**src/rtl/pc_sequencer_pkg.sv**
```systemverilog
// Shared types for the fetch sequencer: FSM state encoding and an alignment helper.
package pc_sequencer_pkg;

  typedef enum logic [1:0] {
    FETCH = 2'd0,
    WAIT  = 2'd1,
    ISSUE = 2'd2,
    HALT  = 2'd3
  } seq_state_t;

  function automatic logic is_word_aligned(input logic [31:0] addr);
    return addr[1:0] == 2'b00;
  endfunction

endpackage

```
**src/rtl/pc_sequencer.sv**
```systemverilog
// Architectural PC owner: fetches one instruction at a time over req/gnt/rvalid,
// holds it for the core until retire, then loads the BCU next-PC (trapping misaligned targets).
module pc_sequencer
  import pc_sequencer_pkg::*;
#(
  parameter logic [31:0] RESET_VECTOR = 32'h0000_0000,
  parameter logic [31:0] TRAP_VECTOR  = 32'h0000_0010
) (
  input  logic        clk,
  input  logic        reset,
  output logic        imem_req,
  output logic [31:0] imem_addr,
  input  logic        imem_gnt,
  input  logic        imem_rvalid,
  input  logic [31:0] imem_rdata,
  output logic        instr_valid,
  output logic [31:0] instr,
  output logic [31:0] instr_pc,
  input  logic        instr_ready,
  input  logic [31:0] pc_next,
  input  logic        halt,
  output logic        halted,
  output logic        misalign_trap,
  output logic [31:0] retire_count
);

  seq_state_t  state_q, state_d;
  logic [31:0] pc_q, pc_d;
  logic [31:0] instr_q, instr_d;
  logic [31:0] retire_count_q, retire_count_d;
  logic        misalign_trap_q, misalign_trap_d;

  always_comb begin
    state_d         = state_q;
    pc_d            = pc_q;
    instr_d         = instr_q;
    retire_count_d  = retire_count_q;
    misalign_trap_d = 1'b0;

    unique case (state_q)
      FETCH: begin
        if (imem_gnt) begin
          state_d = WAIT;
        end
      end
      WAIT: begin
        if (imem_rvalid) begin
          instr_d = imem_rdata;
          state_d = ISSUE;
        end
      end
      ISSUE: begin
        // halt is only honoured here so an in-flight fetch always retires first
        if (instr_ready) begin
          retire_count_d = retire_count_q + 32'd1;
          if (is_word_aligned(pc_next)) begin
            pc_d = pc_next;
          end else begin
            pc_d            = TRAP_VECTOR;
            misalign_trap_d = 1'b1;
          end
          state_d = halt ? HALT : FETCH;
        end
      end
      HALT: begin
        if (!halt) begin
          state_d = FETCH;
        end
      end
      default: state_d = FETCH;
    endcase
  end

  always_ff @(posedge clk) begin
    if (reset) begin
      state_q         <= FETCH;
      pc_q            <= RESET_VECTOR;
      instr_q         <= 32'd0;
      retire_count_q  <= 32'd0;
      misalign_trap_q <= 1'b0;
    end else begin
      state_q         <= state_d;
      pc_q            <= pc_d;
      instr_q         <= instr_d;
      retire_count_q  <= retire_count_d;
      misalign_trap_q <= misalign_trap_d;
    end
  end

  // Handshake outputs decode from the state register alone, keeping core inputs off every output path.
  assign imem_req      = (state_q == FETCH);
  assign imem_addr     = pc_q;
  assign instr_valid   = (state_q == ISSUE);
  assign halted        = (state_q == HALT);
  assign instr         = instr_q;
  assign instr_pc      = pc_q;
  assign misalign_trap = misalign_trap_q;
  assign retire_count  = retire_count_q;

endmodule

```
**config.mk**
```make
export PLATFORM = ihp-sg13g2
export DESIGN_NAME = pc_sequencer
export DESIGN_NICKNAME = d
export VERILOG_FILES = /design/src/rtl/pc_sequencer_pkg.sv /design/src/rtl/pc_sequencer.sv
export SDC_FILE = /design/constraint.sdc
export NUM_CORES = 1
export LEC_CHECK = 0
export BUFFER_PORTS_ARGS = -buffer_cell sg13g2_buf_2
export CORE_MARGIN = 20
export CORE_UTILIZATION = 25
export CTS_CLUSTER_SIZE = 7
export DETAILED_ROUTE_END_ITERATION = 6
export SLEW_MARGIN = 20
export SYNTH_ARGS = -nofsm -noshare
export SYNTH_HDL_FRONTEND = slang
export SYNTH_SLANG_ARGS = --single-unit
```
**constraint.sdc**
```tcl
create_clock -name clk -period 1.3 [get_ports clk]
set_input_delay 0.195 -clock clk [delete_from_list [all_inputs] [get_ports clk]]
set_output_delay 0.195 -clock clk [all_outputs]
set_load 0.05 [all_outputs]
```
==> results_dict.tcl, run 1 <==
set metrics [dict create \
    fmax_ghz 0.810 \
    cts.clk_slew.worst_paths_ps 30 \
    drc_errors 0 \
    area_growth_pct 48.3 \
    ir_drop_uv 17700 \
    num_tap_cells 0 \
    synth_top_area_cell "dfrbpq_1" \
    fanout_violations 1 \
    p_per_area_nw_per_um2 597 \
    crit_required_ps 1470 \
    yosysWarnings 1 \
    grt_max_degree 17 \
    avgRoutedWirePerCell_um 25.8 \
    grt_usage 0.0570 \
    pre_cts_ws_ps -25.3 \
    num-nets-final 940 \
    grt_antenna_before_repair 0 \
    routabilityCongestion 0.627 \
    cp-end-kind "flop" \
    synth_cell_types 27 \
    drt_first_pass_iters 4 \
    final_hold_viol_count 0 \
    report.final.slew_viol_count 0 \
    cts_tree "done" \
    synth_cells 518 \
    first_global_vias 4347 \
    fin_area_sq_um 12500 \
    fp.dieW_um 224 \
    cts_buffers 17 \
    violations "max-fanout violations" \
    outcome "finished, violations left" \
    drive_above_1_share 0.275 \
    dieArea_sq_um 50000 \
    path_class "reg -> reg" \
    ys_ff_latch 97 \
    power.leakage_uw 1.33 \
    setup_slack_ps 66.1 \
    ys_seq_area_frac 0.564 \
    globalRouteOverflowTotal 0 \
    dp_hpwl_um 17700 \
    avgViaCountPerCell 4.91 \
    final.setup.tns_ps 0 \
    synth_area_sq_um 8430 \
    finalCritPeriodShare 0.949 \
    initial_utilization 0.259 \
    ctsLongestPathBuffers 2 \
    syn_area_per_cell_sq_um 16.3 \
    std_cell_rows 47 \
    cp_max_fo 8 \
    cp.arrival_ps 1410 \
    slew_headroom 0.903 \
    worst_pin_slew_ps 244 \
    placed_area_sq_um 10900 \
    min_period_ps 1230 \
    skew_ps 24.3 \
    core-area_sq_um 32600 \
    root_buffer "buf_8" \
    h-tree-depth 4 \
    synth_top_area_frac 0.564 \
    cap_violations 0 \
    grt_pass1_wl_um 31700 \
    drtAntennaViolNets 0 \
    wl_metal4_um 181 \
    startpoint_type "flop" \
    diodes 0 \
    die_h_um 224 \
    vias 4333 \
    drt_wl_total_um 22800 \
    synthTopCellsByArea "dfrbpq_1, nand2_1, buf_1, a21oi_1, o21ai_1" \
    wl_metal3_um 10500 \
    clk_latency_ps 310 \
    rsz0062_at_grt "false" \
    hp-class "in -> reg" \
    dr.first_iter.drc_count 184 \
    io_buffers 197 \
    setup_viol 0 \
    cts_sinks 97 \
    wl_metal2_um 12100 \
    ios 202 \
]
==> cell usage in the layout (no fill, tap or decap) <==
master,n
o21ai_1,45
tielo,4
or4_1,4
buf_8,3
buf_2,209
and4_1,5
nor3_1,6
nor4_2,3
a21oi_1,48
and3_1,4
inv_1,50
nor2_1,26
tiehi,97
buf_1,44
nand3b_1,3
nand2_1,99
or2_1,1
mux2_1,10
nand3_1,10
or3_1,12
dfrbpq_2,10
buf_16,16
buf_4,2
dlygate4sd3_1,43
nor2b_1,12
and2_1,5
dfrbpq_1,87
nand4_1,13
xnor2_1,9
nor4_1,3
==> kinds of logic after synthesis <==
logic type      after synthesis  share of synthesized area
simple gates                206                      0.214
buf+inv                     101                     0.0835
flops                        97                      0.564
compound gates               93                      0.100
mux                          10                     0.0215
xor+xnor                      9                     0.0155
other cells                   2                    0.00172
==> worst paths after layout <==
path,startpoint,end,slack [ps],cells after the start
hold / removal,imem_rdata[0],instr[0],70,3
hold reg to reg,instr[8],instr[8],300,2
setup / recovery,retire_count[4],retire_count[25],70,5
setup reg to reg,retire_count[4],retire_count[25],70,5
==> Yosys cell counts <==
| master | count |
|---|---|
| nand3_1 | 10 |
| and3_1 | 4 |
| or3_1 | 12 |
| tielo | 1 |
| nor2b_1 | 12 |
| nand4_1 | 13 |
| buf_2 | 2 |
| or2_1 | 1 |
| o21ai_1 | 45 |
| nor4_2 | 1 |
| buf_1 | 61 |
| tiehi | 1 |
| nand3b_1 | 3 |
| buf_8 | 1 |
| buf_4 | 2 |
| a21oi_1 | 48 |
| nor4_1 | 5 |
| xnor2_1 | 9 |
| nor2_1 | 26 |
| nor3_1 | 6 |
| mux2_1 | 10 |
| or4_1 | 4 |
| nand2_1 | 99 |
| inv_1 | 35 |
| and2_1 | 5 |
| and4_1 | 5 |
| dfrbpq_1 | 97 |
==> per-stage QoR <==
stage	total power, uW	cells	hold WS [ps]	utilization
6_report	7470	883	67.5	0.384
5_1_grt	7750	883	1.11	0.384
4_1_cts	7470	838	24.6	0.361
3_5_place_dp	4590	806	287	0.335
3_3_place_gp	4590	806	282	0.335
2_1_floorplan	4420	617	301	-
==> registers in the layout (all words and copies together) (netlist names) <==
| signal | flops |
|---|---|
| imem_addr | 30 |
| instr | 32 |
| misalign_trap | 1 |
| retire_count | 32 |
| state_q | 2 |
==> power by group <==
group	switching, uW	internal [uW]
logic	304	210
registers	17.1	4110
clock network	944	1880
total	1260	6200
==> critical path: stages, from the launching register on <==
cell and delay [ps]:
dfrbpq_1 220, nand3_1 190, or4_1 330, buf_2 150, or3_1 150, a21oi_1 80
==> metal layers <==
layer / global-route usage / vias up / part of all wire
Metal1: - / 2380 / -
Metal2: 0.134 / 1923 / 0.53
Metal3: 0.0975 / 30 / 0.46
Metal4: 0.000697 / 0 / 0.0079
Metal5: 0 / - / 0
==> final cells by class <==
cell class                 instances  area, sq um
fill                            2051        20100
sequential                        97         4770
timing repair buffer             300         2990
multi-input combinational        318         2980
clock buffer                      17          749
tie                              101          733
inverter                          35          191
clock inverter                    15         81.6
==> what timing repair did <==
action                                  4_1_cts  5_1_grt
resized for setup                             0        2
endpoints found under the setup margin        0        4
endpoints found under the hold margin         0       43
hold buffers                                  0       43
setup buffers                                 0        2
(Power assumes the default switching activity.)
==> run 2: changes to the inputs <==
CELL_PAD_IN_SITES_DETAIL_PLACEMENT = 0   (was not set)
CELL_PAD_IN_SITES_GLOBAL_PLACEMENT = 1   (was not set)
PLACE_DENSITY_LB_ADDON = 0.1   (was not set)
==> run 2 against run 1 <==
  * The flow still finishes with violations (max-fanout violations)
  * Global-route usage rose by 0.25 points
  * Clock-buffer cell count did not move
  * Clock skew fell by 22 ps
  * Hold slack got worse by 2.6 ps
  * Critical path type unchanged
  * Largest power group unchanged
  * Highest routed layer unchanged
==> results_dict.tcl, run 2 (synthesized netlist as in run 1, its figures left out) <==
set metrics [dict create \
    outcome "finished, violations left" \
    violations "max-fanout violations" \
    crit_path_top_delay_cell "or4_1" \
    cap_violations 0 \
    dr.first_iter.drc_count 115 \
    dp_hpwl_um 18300 \
    path_class "reg -> reg" \
    grt_usage 0.0596 \
    p_comb_frac 0.057 \
    cp_max_fo 6 \
    ir_drop_uv 9600 \
    whs_path_depth 3 \
    cts_tree "done" \
    die_h_um 224 \
    avgRoutedWirePerCell_um 26.0 \
    h-tree-depth 4 \
    reg2regPathDepth 6 \
    report.final.slew_viol_count 0 \
    final_cell_mix "buf_2, nand2_1, tiehi, dfrbpq_1, buf_1" \
    skew_ps 2.37 \
    swShare 0.172 \
    cts.clk_slew.worst_paths_ps 30 \
    worst_pin_slew_ps 216 \
    avgViaCountPerCell 4.91 \
    cts_buffers 17 \
    power.total_uw 7400 \
    hp-class "in -> reg" \
    grt_max_degree 17 \
    finalCritPeriodShare 0.940 \
    final_common_cell "buf_2" \
    p_switching_uw 1270 \
    grt_pass1_wl_um 33300 \
    power.leakage_uw 1.35 \
    std_cell_rows 47 \
    intPower_uw 6120 \
    min_period_ps 1220 \
    globalRouteOverflowTotal 0 \
    drive_above_1_share 0.281 \
    dieArea_sq_um 50000 \
    holdPathEnd "instr[3]" \
    path_cells "nand4_1 > or4_1 > buf_4 > buf_8 > or3_1 > a21oi_1" \
    drt_first_pass_iters 4 \
    num_tap_cells 0 \
    drtAntennaViolNets 0 \
    crit_path_max_incr_delay_ps 280 \
    routabilityCongestion 0.592 \
    crit_required_ps 1470 \
    area_growth_pct 40.6 \
    min-delay-start "imem_rdata[3]" \
    r2r-start "retire_count[9]" \
    fmax_ghz 0.819 \
    ios 202 \
    drc_errors 0 \
    diodes 0 \
    slew_headroom 0.914 \
    final_hold_viol_count 0 \
    io_buffers 197 \
    core-area_sq_um 32600 \
    drt_wl_total_um 22100 \
    clkPwrFrac 0.385 \
    cp.arrival_ps 1390 \
    grt_antenna_before_repair 0 \
    cts_hold_buf 0 \
    cp-end-kind "flop" \
    cts_sinks 97 \
    fp.dieW_um 224 \
    root_buffer "buf_8" \
    rsz0062_at_grt "true" \
    first_global_vias 4499 \
    seq_power_share 0.558 \
    initial_utilization 0.259 \
    setup_viol 0 \
    utilization 0.364 \
    num-nets-final 905 \
    r2r_end "retire_count[19]" \
    fanout_violations 1 \
    vias 4165 \
    ctsLongestPathBuffers 2 \
    r2r_setup_slack_ps 80 \
    clk_latency_ps 300 \
    p_per_area_nw_per_um2 624 \
    startpoint_type "flop" \
]
[run 2: cell count changes in the layout (fill, tap and decap cells not counted)]
cell           delta
buf_1            +11
buf_2             -6
buf_4             +2
buf_8             +1
dlygate4sd3_1    -43
nor4_1            +2
nor4_2            -2
[run 2: worst max-delay path by stage]
stage / slack [ps] / end / cells past startpoint / startpoint
floorplan: 10 / retire_count[21] / 4 / retire_count[5]
finish: 80 / retire_count[19] / 6 / retire_count[9]
CTS: 70 / retire_count[25] / 7 / state_q[1]
global placement: -8 / retire_count[23] / 8 / instr_ready
global route: -7 / retire_count[31] / 4 / retire_count[17]
detailed placement: -20 / retire_count[19] / 8 / instr_ready
[run 2: power groups by stage]
stage                     clock network [uW]  logic (uW)  registers, uW
after global routing                    3060         467           4130
after detailed placement                   0         426           4170
final                                   2850         425           4130
after global placement                     0         425           4160
after floorplan                            0         172           4240
after CTS                               2940         428           4130
[run 2: critical path: cells and delay by family, from the launching register on]
kind | cells | cell delay [ps]
AO/OA/AOI/OAI | 1 | 80
buffers and inverters | 2 | 190
flip-flops | 1 | 230
AND/OR/NAND/NOR | 3 | 600
[run 2: repair_timing]
item,4_1_cts,5_1_grt
setup endpoints to repair,0,7
setup buffers,0,1
gates resized for setup,0,1
[run 2: through the flow]
step / hold slack, ps / setup TNS [ps] / setup slack [ps] / cell area [sq um] / cells
2_1_floorplan: 301 / 0 / 13.2 / 9170 / 617
3_3_place_gp: 281 / -36.0 / -8.21 / 11000 / 815
3_5_place_dp: 287 / -34.1 / -18.8 / 11000 / 815
4_1_cts: 37.1 / 0 / 65.7 / 11800 / 847
5_1_grt: 40.9 / -7.27 / -7.27 / 11900 / 848
6_report: 65.0 / 0 / 78.3 / 11900 / 848
[run 2: cell type report]
class / instances / area, sq um
Clock inverter: 15 / 81.6
Fill cell: 2160 / 20700
Inverter: 35 / 191
Multi-Input combinational cell: 318 / 2960
Tie cell: 101 / 733
Sequential cell: 97 / 4770
Timing Repair Buffer: 265 / 2370
Clock buffer: 17 / 749
[run 2: metal layers]
metal	track usage	vias up	routed length (um)
Metal4	0	0	80
Metal2	0.140	1852	11500
Metal1	-	2301	-
Metal5	0	-	0
Metal3	0.102	12	10500
==> run 3: changes to the inputs <==
CTS_BUF_LIST = sg13g2_buf_16   (was not set)
==> run 3 against run 2 <==
  * The run still ends with max-fanout violations unresolved
  * Hold slack gained 82 ps
  * Critical endpoint unchanged
  * Wire length about the same
  * Cell count did not move
  * Critical path type unchanged
  * Core utilization rose by 0.067 points
  * Sequential cell count unchanged
==> results_dict.tcl, run 3 (synthesized netlist as in run 1, its figures left out) <==
set metrics [dict create \
    outcome "finished, violations left" \
    violations "max-fanout violations" \
    pre_cts_ws_ps -18.8 \
    fp.dieW_um 224 \
    rsz0062_at_grt "true" \
    io_buffers 197 \
    p_switching_uw 1270 \
    root_buffer "buf_16" \
    dp_hpwl_um 18300 \
    p_per_area_nw_per_um2 627 \
    diodes 0 \
    finalNonFillerCells 848 \
    cts_hold_buf 0 \
    drt_first_pass_iters 4 \
    cts_tree "done" \
    cap_violations 0 \
    first_global_vias 4499 \
    intPower_uw 6170 \
    h-tree-depth 4 \
    std_cell_rows 47 \
    core-area_sq_um 32600 \
    drtAntennaViolNets 0 \
    skew_ps 2.36 \
    p_comb_frac 0.057 \
    clk_latency_ps 220 \
    ios 202 \
    crit_required_ps 1390 \
    final_cell_mix "buf_2, nand2_1, tiehi, dfrbpq_1, buf_1" \
    cts_buffers 17 \
    worst_pin_slew_ps 216 \
    vias 4163 \
    hp-class "in -> reg" \
    cts.clk_slew.worst_paths_ps 30 \
    report.final.slew_viol_count 0 \
    finalCritPeriodShare 0.941 \
    num-nets-final 905 \
    ctsLongestPathBuffers 2 \
    grt_max_degree 17 \
    power.total_uw 7450 \
    seq_power_share 0.555 \
    drc_errors 0 \
    cp-end-kind "flop" \
    globalRouteOverflowTotal 0 \
    power.leakage_uw 1.35 \
    path_class "reg -> reg" \
    avgRoutedWirePerCell_um 26.0 \
    initial_utilization 0.259 \
    die_h_um 224 \
    ir_drop_uv 9560 \
    dr.first_iter.drc_count 120 \
    grt_usage 0.0594 \
    final_common_cell "buf_2" \
    utilization 0.365 \
    cp_max_fo 6 \
    startpoint_type "flop" \
    dp_cells 815 \
    drt_wl_total_um 22100 \
    drive_above_1_share 0.281 \
    fanout_violations 1 \
    clkPwrFrac 0.388 \
    final.setup.tns_ps 0 \
    swShare 0.171 \
    fmax_ghz 0.818 \
    dieArea_sq_um 50000 \
    grt_pass1_wl_um 33300 \
    cp.arrival_ps 1310 \
    grt_antenna_before_repair 0 \
    num_tap_cells 0 \
    area_growth_pct 40.9 \
    avgViaCountPerCell 4.91 \
    min_period_ps 1220 \
    cts_sinks 97 \
    final_hold_viol_count 0 \
    routabilityCongestion 0.592 \
    setup_viol 0 \
    slew_headroom 0.914 \
    setup_slack_ps 77.2 \
]
## run 3: changes by cell type in the layout (fill, tap and decap cells not counted)
| cell | before | now |
|---|---|---|
| buf_8 | 4 | 3 |
| buf_16 | 16 | 17 |
## run 3: final timing paths
path,start,end,slack (ps),cells past startpoint
worst max register to register,retire_count[9],retire_count[19],80,6
worst min-delay path,imem_rdata[3],instr[3],150,3
worst max-delay path,retire_count[9],retire_count[19],80,6
worst min register to register,imem_addr[15],imem_addr[15],290,2
## run 3: metrics by stage
stage / instance area (sq um) / hold slack (ps)
after global routing: 11900 / 128
after CTS: 11900 / 119
after global placement: 11000 / 281
final: 11900 / 147
after floorplan: 9170 / 301
after detailed placement: 11000 / 287
## run 3: critical path, stage by stage, from the launching register on
cell,delay [ps]
dfrbpq_1,230
nand4_1,180
or4_1,280
buf_4,110
buf_8,80
or3_1,140
a21oi_1,80
## run 3: power by group through the flow
stage	Combinational (uW)	Sequential, uW	Clock, uW
floorplan	172	4240	0
global placement	425	4160	0
detailed placement	426	4170	0
CTS	428	4130	2980
global route	467	4130	3100
finish	425	4130	2890
## run 3: repair_timing
item	4_1_cts	5_1_grt
setup buffers	0	1
endpoints found under the setup margin	0	7
gates resized for setup	0	1
## run 3: cell type report
| class | instances | area (sq um) |
|---|---|---|
| Multi-Input combinational cell | 318 | 2960 |
| Inverter | 35 | 191 |
| Clock buffer | 17 | 771 |
| Clock inverter | 15 | 81.6 |
| Timing Repair Buffer | 265 | 2370 |
| Fill cell | 2158 | 20700 |
| Sequential cell | 97 | 4770 |
| Tie cell | 101 | 733 |
## run 3: metal layers
metal	wire length (um)	GRT usage	up-vias	share of wire
Metal1	-	-	2303	-
Metal3	10500	0.101	12	0.48
Metal4	80	0	0	0.0036
Metal5	0	0	-	0
Metal2	11500	0.140	1848	0.52
